--- config.mk ---
export PLATFORM = ihp-sg13g2
export DESIGN_NAME = srff_driver
export DESIGN_NICKNAME = d
export VERILOG_FILES = /design/src/rtl/srff_pkg.sv /design/src/rtl/srff_driver_sync2.sv /design/src/rtl/srff_driver.sv
export SDC_FILE = /design/constraint.sdc
export NUM_CORES = 1
export LEC_CHECK = 0
export ABC_AREA = 0
export BUFFER_PORTS_ARGS = -buffer_cell sg13g2_buf_2
export CORE_AREA = 18 18 81 84
export DETAILED_ROUTE_END_ITERATION = 10
export DIE_AREA = 0 0 99 102
export SLEW_MARGIN = 20
export SYNTH_ARGS = -nofsm -noshare
export SYNTH_HDL_FRONTEND = slang
export SYNTH_SLANG_ARGS = --single-unit
export TNS_END_PERCENT = 100
--- constraint.sdc ---
create_clock -name clk -period 1.4 [get_ports clk]
set_clock_uncertainty 0.15 [all_clocks]
set_input_delay 0.42 -clock clk [delete_from_list [all_inputs] [get_ports clk]]
set_output_delay 0.42 -clock clk [all_outputs]
set_load 0.01 [all_outputs]
--- src/rtl/srff_pkg.sv ---
// Shared types and constants for the SR flip-flop command driver.
package srff_pkg;

    // Controller states: idle, set pulse, reset pulse, guard interval.
    typedef enum logic [1:0] {
        ST_IDLE = 2'd0,
        ST_SET  = 2'd1,
        ST_RST  = 2'd2,
        ST_GAP  = 2'd3
    } state_t;

    localparam int unsigned PULSE_W_DEF = 2;
    localparam int unsigned GAP_W_DEF   = 4;

    // The guard must outlast the two-flop feedback synchronizer plus one compare edge.
    localparam int unsigned MIN_GAP_W   = 3;

    // Larger of two widths; used to size the shared pulse/guard counter.
    function automatic int unsigned max_u(input int unsigned a, input int unsigned b);
        return (a > b) ? a : b;
    endfunction

endpackage

--- src/rtl/srff_driver_sync2.sv ---
// Two-flop synchronizer for a single asynchronous level.
module srff_driver_sync2 #(
    parameter bit RST_VAL = 1'b0
) (
    input  logic clk,
    input  logic rst_n,
    input  logic d,
    output logic q
);

    logic meta;

    // Two back-to-back flops; both reset to the expected idle level.
    always_ff @(posedge clk or negedge rst_n) begin
        if (!rst_n) begin
            meta <= RST_VAL;
            q    <= RST_VAL;
        end else begin
            meta <= d;
            q    <= meta;
        end
    end

endmodule

--- src/rtl/srff_driver.sv ---
// Command-side driver for a level-sensitive SR flip-flop: converts level
// requests into single fixed-width set/reset pulses with a guard interval,
// and checks the flop's readback at the end of each guard.
module srff_driver
    import srff_pkg::*;
#(
    parameter int unsigned PULSE_W = PULSE_W_DEF,
    parameter int unsigned GAP_W   = GAP_W_DEF,
    parameter bit          INIT_Q  = 1'b0
) (
    input  logic clk,
    input  logic rst_n,
    input  logic req_valid,
    input  logic req_level,
    input  logic req_force,
    output logic req_ready,
    output logic s,
    output logic r,
    input  logic q_fb,
    output logic q_pred,
    output logic busy,
    output logic err,
    input  logic err_clr
);

    localparam int unsigned CNT_MAX = max_u(PULSE_W, GAP_W);
    localparam int unsigned CNT_W   = (CNT_MAX > 1) ? $clog2(CNT_MAX) : 1;

    // Reject parameter sets that would break pulse shape or feedback timing.
    if (PULSE_W < 1) begin : g_pulse_w_chk
        $error("srff_driver: PULSE_W must be >= 1");
    end
    if (GAP_W < MIN_GAP_W) begin : g_gap_w_chk
        $error("srff_driver: GAP_W must be >= MIN_GAP_W");
    end

    state_t             state;
    logic [CNT_W-1:0]   cnt;
    logic               q_sync;
    logic               accept_c;
    logic               pulse_c;
    logic               cnt_zero_c;
    logic               gap_exit_c;
    logic               mismatch_c;

    // Feedback from the flop is asynchronous; bring it into the clk domain.
    srff_driver_sync2 #(
        .RST_VAL (INIT_Q)
    ) u_sync_q (
        .clk   (clk),
        .rst_n (rst_n),
        .d     (q_fb),
        .q     (q_sync)
    );

    // Request decode: a pulse is needed on a level change or when forced.
    always_comb begin
        accept_c   = req_valid & req_ready;
        pulse_c    = (req_level != q_pred) | req_force;
        cnt_zero_c = (cnt == '0);
        gap_exit_c = (state == ST_GAP) & cnt_zero_c;
        mismatch_c = gap_exit_c & (q_sync != q_pred);
    end

    // Controller: state, shared counter and all registered drive outputs.
    always_ff @(posedge clk or negedge rst_n) begin
        if (!rst_n) begin
            state     <= ST_IDLE;
            cnt       <= '0;
            s         <= 1'b0;
            r         <= 1'b0;
            q_pred    <= INIT_Q;
            busy      <= 1'b0;
            req_ready <= 1'b1;
        end else begin
            case (state)
                ST_IDLE: begin
                    if (accept_c && pulse_c) begin
                        state     <= req_level ? ST_SET : ST_RST;
                        cnt       <= CNT_W'(PULSE_W - 1);
                        q_pred    <= req_level;
                        s         <= req_level;
                        r         <= ~req_level;
                        busy      <= 1'b1;
                        req_ready <= 1'b0;
                    end
                end
                ST_SET, ST_RST: begin
                    if (cnt_zero_c) begin
                        state <= ST_GAP;
                        cnt   <= CNT_W'(GAP_W - 1);
                        s     <= 1'b0;
                        r     <= 1'b0;
                    end else begin
                        cnt <= cnt - CNT_W'(1);
                    end
                end
                ST_GAP: begin
                    if (cnt_zero_c) begin
                        state     <= ST_IDLE;
                        busy      <= 1'b0;
                        req_ready <= 1'b1;
                    end else begin
                        cnt <= cnt - CNT_W'(1);
                    end
                end
                default: begin
                    state     <= ST_IDLE;
                    cnt       <= '0;
                    s         <= 1'b0;
                    r         <= 1'b0;
                    busy      <= 1'b0;
                    req_ready <= 1'b1;
                end
            endcase
        end
    end

    // Sticky mismatch flag; a new mismatch takes priority over a clear.
    always_ff @(posedge clk or negedge rst_n) begin
        if (!rst_n) begin
            err <= 1'b0;
        end else if (mismatch_c) begin
            err <= 1'b1;
        end else if (err_clr) begin
            err <= 1'b0;
        end
    end

endmodule
==> flow_summary_export.csv, run 1 <==
group,metric,value,unit
status,status,"finished clean",
floorplan,start_util,27.5,%
detailed_routing,drc,0,
placed_design,dpl.hpwl,1250,um
worst_setup_path,crit_chain,"buf_2",
synth,avgSynthCellArea,20.1,sq um
floorplan,die-width,99,um
floorplan,n_tap_cell,0,
clock_tree,clk_pin_slew,0.06,ns
clock_tree,clock_latency,0.16,ns
clock_tree,h-tree-depth,1,
finish,drive_above_1_share,25.4,%
timing,drv_fanout,0,
worst_setup_path,cp-end-kind,"output port",
worst_setup_path,crit_fanout,5,
worst_hold_path,min_path_cells,0,
timing,final_hold_viol_count,0,
global_route,metal4_usage,0,%
synth,netlist_top_cells_area,"dfrbpq_1, buf_16, xnor2_1, nand2_1, nand3_1",
pwr,cellPowerDensity,1010,nW/um^2
worst_setup_path,required,0.83,ns
clock_tree,cts_inserted_buffers,3,
finish,multi_input_area,408,sq um
synth,netlist_area,1100,sq um
detailed_routing,drt_wl_total,1510,um
clock_tree,cts_hold_buf,0,
synth,syn_nets,62,
synth,ys_types,24,
clock_tree,post-cts-setup-buffer-count,0,
finish,seqCellArea,588,sq um
placed_design,placed_area,1140,sq um
synth,ys_seq_elements,12,
global_route,grt_remaining_overflow,0,
detailed_routing,wl_per_cell,21.3,um
worst_setup_path,path_class,"reg2out",
synth,netlist_instances,55,
worst_setup_path,cp_top_family,"flip-flops",
timing,setup_slack,0.306,ns
detailed_routing,wl_metal2,903,um
timing,rsz0062_at_grt,"false",
floorplan,die_y,102,um
worst_setup_path,cp_num_buf_inv,1,
global_route,first_global_vias,428,
synth,ys_seq_area_share,53.3,%
placed_design,io_buffers,12,
worst_setup_path,cp_num_cells,1,
detailed_routing,dr.pass1.iters,4,
finish,n_fill_cell,280,
synth,synth_top_area_share,53.3,%
placed_design,gp_congestion,0.472,
detailed_routing,ant_nets,0,
clock_tree,root_buffer,"buf_2",
global_route,metal3_usage,3.46,%
floorplan,dieArea,10100,sq um
global_route,grtUsageTotal,2.22,%
global_route,grt_use_metal2,5.64,%
placed_design,pre_cts_slack,0.137,ns
timing,slew_headroom,93.8,%
synth,ys.flop_type,"dfrbpq_1",
synth,yosys.area.top_type,"dfrbpq_1",
worst_setup_path,reg2reg_slack,0.32,ns
worst_hold_path,hp-class,"reg2reg",
global_route,antenna_found_initial,0,
finish,nets,80,
floorplan,io_pins,13,
timing,setup_viol,0,
finish,antennaDiodeCount,0,
clock_tree,ctsResizeCount,0,
clock_tree,clock_sinks,12,
floorplan,rows,17,
timing,finalCritPeriodShare,78.1,%
timing,tns,0,ns
detailed_routing,route.metal3.wl,604,um
global_route,grt_max_degree,8,
worst_setup_path,crit_arrival,0.52,ns
pwr,p_leak,0.180,uW
clock_tree,cts_tree,"built",
run,maxCapViolCount,0,
detailed_routing,num_vias,420,
timing,finalCriticalPeriod,1.09,ns
detailed_routing,avgViaCountPerCell,5.92,
global_route,grt_pass1_wl,2440,um
pwr,ir_drop,4.39,mV
worst_setup_path,cp_slowest_cell,"dfrbpq_1",
finish,design_area,1170,sq um
worst_setup_path,reg2reg_depth,5,
timing,fmax,914,MHz
timing,final_max_slew_viol_count,0,
finish,synthToLayoutAreaGrowth,6.09,%
clock_tree,clk_path_buf_depth,2,
global_route,busiest_layer,"Metal2",
finish,final_util,29.2,%
floorplan,coreArea,4010,sq um
synth,yosys-top-cells-count,"dfrbpq_1, nand2_1, nand3_1",
synth,synth.most_common_cell,"dfrbpq_1",
synth,ys_warn_count,1,
worst_setup_path,start_kind,"flop",
worst_setup_path,critPathMaxStageDelay,0.25,ns
detailed_routing,metal4WireLength,6,um
detailed_routing,dr.first_iter.drc_count,32,
timing,tightest_slew,0.156,ns
cells in the final DEF (no fill, tap or decap), types with 2 or more instances in the layout:
master,count
nand2_1,5
a21oi_1,2
nand2b_1,2
o21ai_1,2
nand3_1,4
a22oi_1,2
buf_2,15
nor4_1,2
buf_1,3
xnor2_1,3
and2_1,2
dfrbpq_1,12
nor2_1,2
a21o_1,2
inv_1,3
state kept, by name (all words and copies together) (netlist names):
name,cells
busy,1
cnt,2
err,1
q_pred,1
r,1
req_ready,1
s,1
state,2
u_sync_q.meta,1
u_sync_q.q,1
final cells by class:
cell class,count,share of cell area [%]
sequential,12,50.2
multi-input combinational,38,34.9
timing repair buffer,15,11.2
clock buffer,3,2.33
inverter,3,1.40
kinds of logic (layout without fill, tap and decap cells):
kind of cell           Yosys count  in the layout  synth area share [%]
flip-flops                      12             12                  53.3
XOR/XNOR                         4              4                  5.26
buffers and inverters            5             21                  9.70
AND/OR/NAND/NOR                 23             23                  19.4
multiplexers                     2              2                  3.45
AO/OA/AOI/OAI                    9              9                  8.88
final timing paths:
path | endpoint | from
worst max-delay path | q_pred | q_pred
worst min-delay path | u_sync_q.q | u_sync_q.meta
worst max register to register | s | state[1]
worst min register to register | u_sync_q.q | u_sync_q.meta
max in group asynchronous | err | rst_n
min in group asynchronous | u_sync_q.q | rst_n
per-layer routing:
metal   share of wire [%]  vias up
Metal1                  -      234
Metal2                 60      181
Metal3                 40        5
Metal5                  0        -
Metal4               0.40        0
report_power, final:
part           switching [uW]  internal (uW)
registers                75.4            652
logic                     169            186
clock network            62.2           42.8
metrics by stage:
step | std cells | hold WS [ns] | total power [uW]
floorplan | 55 | 0.0336 | 1080
global placement | 68 | 0.0347 | 1090
detailed placement | 68 | 0.0409 | 1100
CTS | 71 | 0.0580 | 1200
global route | 71 | 0.0709 | 1270
finish | 71 | 0.0559 | 1190
No activity file was read; power rests on OpenSTA's default activity.
==> run 2, diff against run 1 <==
Clock period 1.4 ns to 1.1 ns, I/O delays scaled along.
==> flow_summary_export.csv, run 2 (synthesized netlist as in run 1, its figures left out) <==
group,metric,value,unit
status,status,"finished clean",
detailed_routing,wl_per_cell,21.4,um
pwr,cellPowerDensity,1260,nW/um^2
worst_setup_path,cp-end-kind,"output port",
global_route,grt_pass1_wl,2750,um
finish,nets,85,
floorplan,coreArea,4010,sq um
global_route,first_global_vias,468,
clock_tree,h-tree-depth,1,
worst_setup_path,crit_fanout,5,
worst_setup_path,cp_num_buf_inv,1,
detailed_routing,dr.pass1.iters,4,
clock_tree,post-cts-setup-buffer-count,0,
detailed_routing,metal4WireLength,13,um
pwr,fin_total_pwr,1540,uW
finish,synthToLayoutAreaGrowth,10.5,%
finish,stdcell_count,76,
clock_tree,cts_tree,"built",
timing,tightest_slew,0.141,ns
floorplan,dieArea,10100,sq um
floorplan,io_pins,13,
detailed_routing,drt_wl_total,1630,um
detailed_routing,avgViaCountPerCell,5.84,
clock_tree,clock_sinks,12,
floorplan,n_tap_cell,0,
worst_setup_path,crit_path_end,"q_pred",
clock_tree,cts_inserted_buffers,3,
worst_setup_path,crit_arrival,0.52,ns
clock_tree,root_buffer,"buf_2",
worst_setup_path,start_kind,"flop",
run,maxCapViolCount,0,
timing,final_max_slew_viol_count,0,
worst_setup_path,startpoint,"q_pred",
placed_design,io_buffers,12,
finish,final_cell_mix,"buf_2, dfrbpq_1, buf_1",
worst_setup_path,cp_slowest_cell,"dfrbpq_1",
finish,top_regs,"cnt: 2 flops, state: 2 flops",
floorplan,rows,17,
finish,antennaDiodeCount,0,
placed_design,dpl.hpwl,1340,um
timing,drv_fanout,0,
detailed_routing,ant_nets,0,
floorplan,start_util,27.5,%
timing,finalCriticalPeriod,1.00,ns
global_route,antenna_found_initial,0,
worst_setup_path,r2r-start,"state[1]",
clock_tree,clk_path_buf_depth,2,
timing,fmax,995,MHz
floorplan,die_y,102,um
placed_design,dp.cells,73,
detailed_routing,drc,0,
detailed_routing,num_vias,444,
detailed_routing,wl_metal2,948,um
timing,slew_headroom,94.4,%
global_route,grtUsageTotal,2.49,%
global_route,grt_remaining_overflow,0,
placed_design,gp_congestion,0.469,
detailed_routing,route.metal3.wl,667,um
detailed_routing,dr.first_iter.drc_count,32,
timing,rsz0062_at_grt,"false",
pwr,ir_drop,6.16,mV
worst_setup_path,reg2reg_depth,4,
finish,final_common_cell,"buf_2",
finish,drive_above_1_share,27.6,%
timing,final_hold_viol_count,0,
worst_setup_path,required,0.62,ns
pwr,p_leak,0.178,uW
worst_setup_path,critPathMaxStageDelay,0.25,ns
timing,finalCritPeriodShare,91.3,%
worst_setup_path,r2r_end,"s",
timing,setup_viol,0,
worst_setup_path,cp_top_family,"flip-flops",
worst_hold_path,hp-class,"reg2reg",
clock_tree,clk_pin_slew,0.06,ns
worst_setup_path,crit_chain,"buf_2",
worst_setup_path,path_class,"reg2out",
worst_setup_path,cp_num_cells,1,
global_route,grt_max_degree,9,
clock_tree,clock_latency,0.16,ns
worst_setup_path,reg2reg_slack,0.1,ns
floorplan,die-width,99,um
run 2: cell types whose count changed in the layout (fill, tap and decap cells not counted), sizes merged:
cell | previous run | this run
buf | 18 | 23
run 2: power by group:
group | total [uW] | internal, uW | switching [uW]
sequential | 940 | 830 | 110
combinational | 463 | 250 | 213
clock | 138 | 54.6 | 83.2
run 2: metal layers:
layer / vias to the layer above / GRT usage [%] / share of wire (%)
Metal4: 0 / 0 / 0.80
Metal3: 4 / 3.53 / 41
Metal2: 194 / 6.77 / 58
Metal1: 246 / - / -
Metal5: - / 0 / 0
run 2: cell type report:
cell class,instances,area (sq um)
fillers,275,2790
flip-flops and latches,12,588
multi-input cells,38,412
repair buffers,20,176
clock buffers,3,27.2
inverters,3,16.3
run 2: metrics by stage:
| stage | cell area, sq um | TNS [ns] | utilization [%] | hold slack [ns] | setup WS [ns] |
|---|---|---|---|---|---|
| after global routing | 1220 | 0 | 30.4 | 0.0677 | 0.0317 |
| final | 1220 | 0 | 30.4 | 0.0572 | 0.0955 |
| after global placement | 1190 | -0.0111 | 29.6 | 0.0350 | -0.00834 |
| after floorplan | 1100 | 0 | - | 0.0336 | 0.0719 |
| after CTS | 1220 | 0 | 30.3 | 0.0596 | 0.0693 |
| after detailed placement | 1190 | -0.0342 | 29.6 | 0.0412 | -0.0247 |
run 2: how the worst min path moves through the flow:
stage                        from  slack, ns    endpoint  cells after the start
floorplan           u_sync_q.meta       0.03  u_sync_q.q                      0
global placement    u_sync_q.meta       0.03  u_sync_q.q                      0
detailed placement  u_sync_q.meta       0.04  u_sync_q.q                      0
CTS                 u_sync_q.meta       0.06  u_sync_q.q                      0
global route        u_sync_q.meta       0.07  u_sync_q.q                      0
finish              u_sync_q.meta       0.06  u_sync_q.q                      0
run 2: repair_timing:
action                                  in CTS  in global routing
resized for setup                            0                  1
hold buffers                                 0                  0
endpoints found under the setup margin       0                  2
==> run 3, diff against run 2 <==
Settings changed: ABC_AREA 0 to 1.
==> flow_summary_export.csv, run 3 <==
group,metric,value,unit
status,status,"finished clean",
pwr,ir_drop,5.08,mV
worst_setup_path,critPathMaxStageDelay,0.21,ns
floorplan,coreArea,4010,sq um
clock_tree,cts_inserted_buffers,3,
synth,yosys.area.top_type,"dfrbpq_1",
detailed_routing,dr.pass1.iters,3,
clock_tree,clk_pin_slew,0.07,ns
synth,netlist_instances,64,
worst_setup_path,required,0.62,ns
worst_setup_path,start_kind,"flop",
worst_setup_path,crit_fanout,3,
worst_hold_path,hp-class,"reg2reg",
clock_tree,cts_tree,"built",
floorplan,start_util,25.2,%
finish,final_cell_mix,"nand2_1, buf_2, dfrbpq_1",
clock_tree,clock_latency,0.17,ns
global_route,grt_remaining_overflow,0,
timing,final_hold_viol_count,0,
detailed_routing,wl_per_cell,19.6,um
clock_tree,root_buffer,"buf_2",
timing,tightest_slew,0.144,ns
worst_setup_path,cp_top_family,"flip-flops",
synth,ys_warn_count,1,
worst_setup_path,reg2reg_slack,0.12,ns
synth,netlist_top_cells_area,"dfrbpq_1, nand2_1, nand3_1, inv_1, o21ai_1",
timing,finalCriticalPeriod,1.03,ns
placed_design,io_buffers,12,
synth,synth_top_area_share,58.1,%
synth,netlist_area,1010,sq um
finish,drive_above_1_share,24.7,%
timing,rsz0062_at_grt,"false",
timing,slew_headroom,94.3,%
finish,n_fill_cell,284,
detailed_routing,avgViaCountPerCell,5.07,
worst_setup_path,cp_slowest_cell,"dfrbpq_2",
placed_design,dpl.hpwl,1400,um
global_route,grt_max_degree,8,
worst_setup_path,path_class,"reg2out",
clock_tree,clock_sinks,12,
placed_design,gp_congestion,0.451,
clock_tree,cts_hold_buf,0,
timing,finalCritPeriodShare,93.3,%
floorplan,die_y,102,um
timing,setup_slack,0.0735,ns
worst_setup_path,cp_num_buf_inv,2,
floorplan,dieArea,10100,sq um
detailed_routing,dr.first_iter.drc_count,49,
pwr,fin_total_pwr,1500,uW
placed_design,placed_area,1180,sq um
detailed_routing,drt_wl_total,1750,um
timing,fmax,974,MHz
detailed_routing,drc,0,
worst_setup_path,crit_chain,"buf_1, buf_2",
finish,nets,98,
worst_setup_path,crit_arrival,0.55,ns
global_route,grt_pass1_wl,2890,um
global_route,antenna_found_initial,0,
finish,antennaDiodeCount,0,
synth,ys_seq_elements,12,
timing,drv_fanout,0,
floorplan,n_tap_cell,0,
pwr,p_leak,0.176,uW
synth,ys.flop_type,"dfrbpq_1",
finish,synthToLayoutAreaGrowth,22.2,%
worst_setup_path,cp-end-kind,"output port",
clock_tree,clk_path_buf_depth,2,
synth,syn_nets,71,
synth,ys_seq_area_share,58.1,%
synth,yosys-top-cells-count,"nand2_1, dfrbpq_1, nand3_1",
global_route,first_global_vias,481,
detailed_routing,ant_nets,0,
global_route,grtUsageTotal,2.69,%
synth,ys_types,13,
run,maxCapViolCount,0,
placed_design,pre_cts_slack,-0.116,ns
pwr,cellPowerDensity,1220,nW/um^2
floorplan,io_pins,13,
floorplan,rows,17,
detailed_routing,num_vias,451,
timing,setup_viol,0,
floorplan,die-width,99,um
finish,final_util,30.9,%
timing,final_max_slew_viol_count,0,
clock_tree,h-tree-depth,1,
synth,avgSynthCellArea,15.8,sq um
finish,top_regs,"cnt: 2 flops, state: 2 flops",
finish,design_area,1240,sq um
finish,final_common_cell,"nand2_1",
synth,synth.most_common_cell,"nand2_1",
## run 3: worst register-to-register path, stage delays in order (launching register included)
cell and delay (ns):
dfrbpq_1 0.21, nor2_2 0.12, nand3_1 0.11, buf_4 0.10, buf_1 0.08, nand3_1 0.04
nand2_1 0.06
## run 3: metal layers
layer	up-vias	wire, um	GRT usage, %
Metal5	-	0	0
Metal4	0	0	0
Metal3	0	686	4.12
Metal2	188	1060	6.91
Metal1	263	-	-
## run 3: worst paths after layout
path,startpoint,endpoint,cells past startpoint
setup / recovery,q_pred,q_pred,2
hold / removal,u_sync_q.meta,u_sync_q.q,0
setup reg to reg,state[1],state[1],6
hold reg to reg,u_sync_q.meta,u_sync_q.q,0
max in group asynchronous,rst_n,cnt[0],2
min in group asynchronous,rst_n,err,1
## run 3: per-stage QoR
stage	setup TNS [ns]	cells	hold slack, ns
final	0	89	0.0703
after global routing	0	89	0.0720
after floorplan	0	64	0.0336
after detailed placement	-0.679	83	0.0536
after CTS	0	86	0.0735
after global placement	-0.449	83	0.0364
## run 3: logic make-up (layout without fill, tap and decap cells)
logic type,Yosys count,count (layout),synth area share (%)
and+or+nand+nor,35,35,28.7
DFF,12,12,58.1
buffers and inverters,10,35,5.56
AOI/OAI and AO/OA,5,5,4.84
xor gates and xnor gates,2,2,2.87
## run 3: cell type report
cell class	count	area, sq um	area share, %
flip-flops and latches	12	590	47.7
multi-input cells	42	368	29.8
repair buffers	22	196	15.8
inverters	10	56.2	4.55
clock buffers	3	27.2	2.20
## run 3: repair_timing
item                                    in CTS  in global routing
endpoints found under the setup margin       0                  7
setup buffers                                0                  3
resized for setup                            0                  1
## run 3: where the power goes
group | switching (uW) | internal (uW) | total (uW)
Combinational | 267 | 220 | 486
Sequential | 64.5 | 812 | 877
Clock | 85.4 | 54.6 | 140
Total | 417 | 1090 | 1500
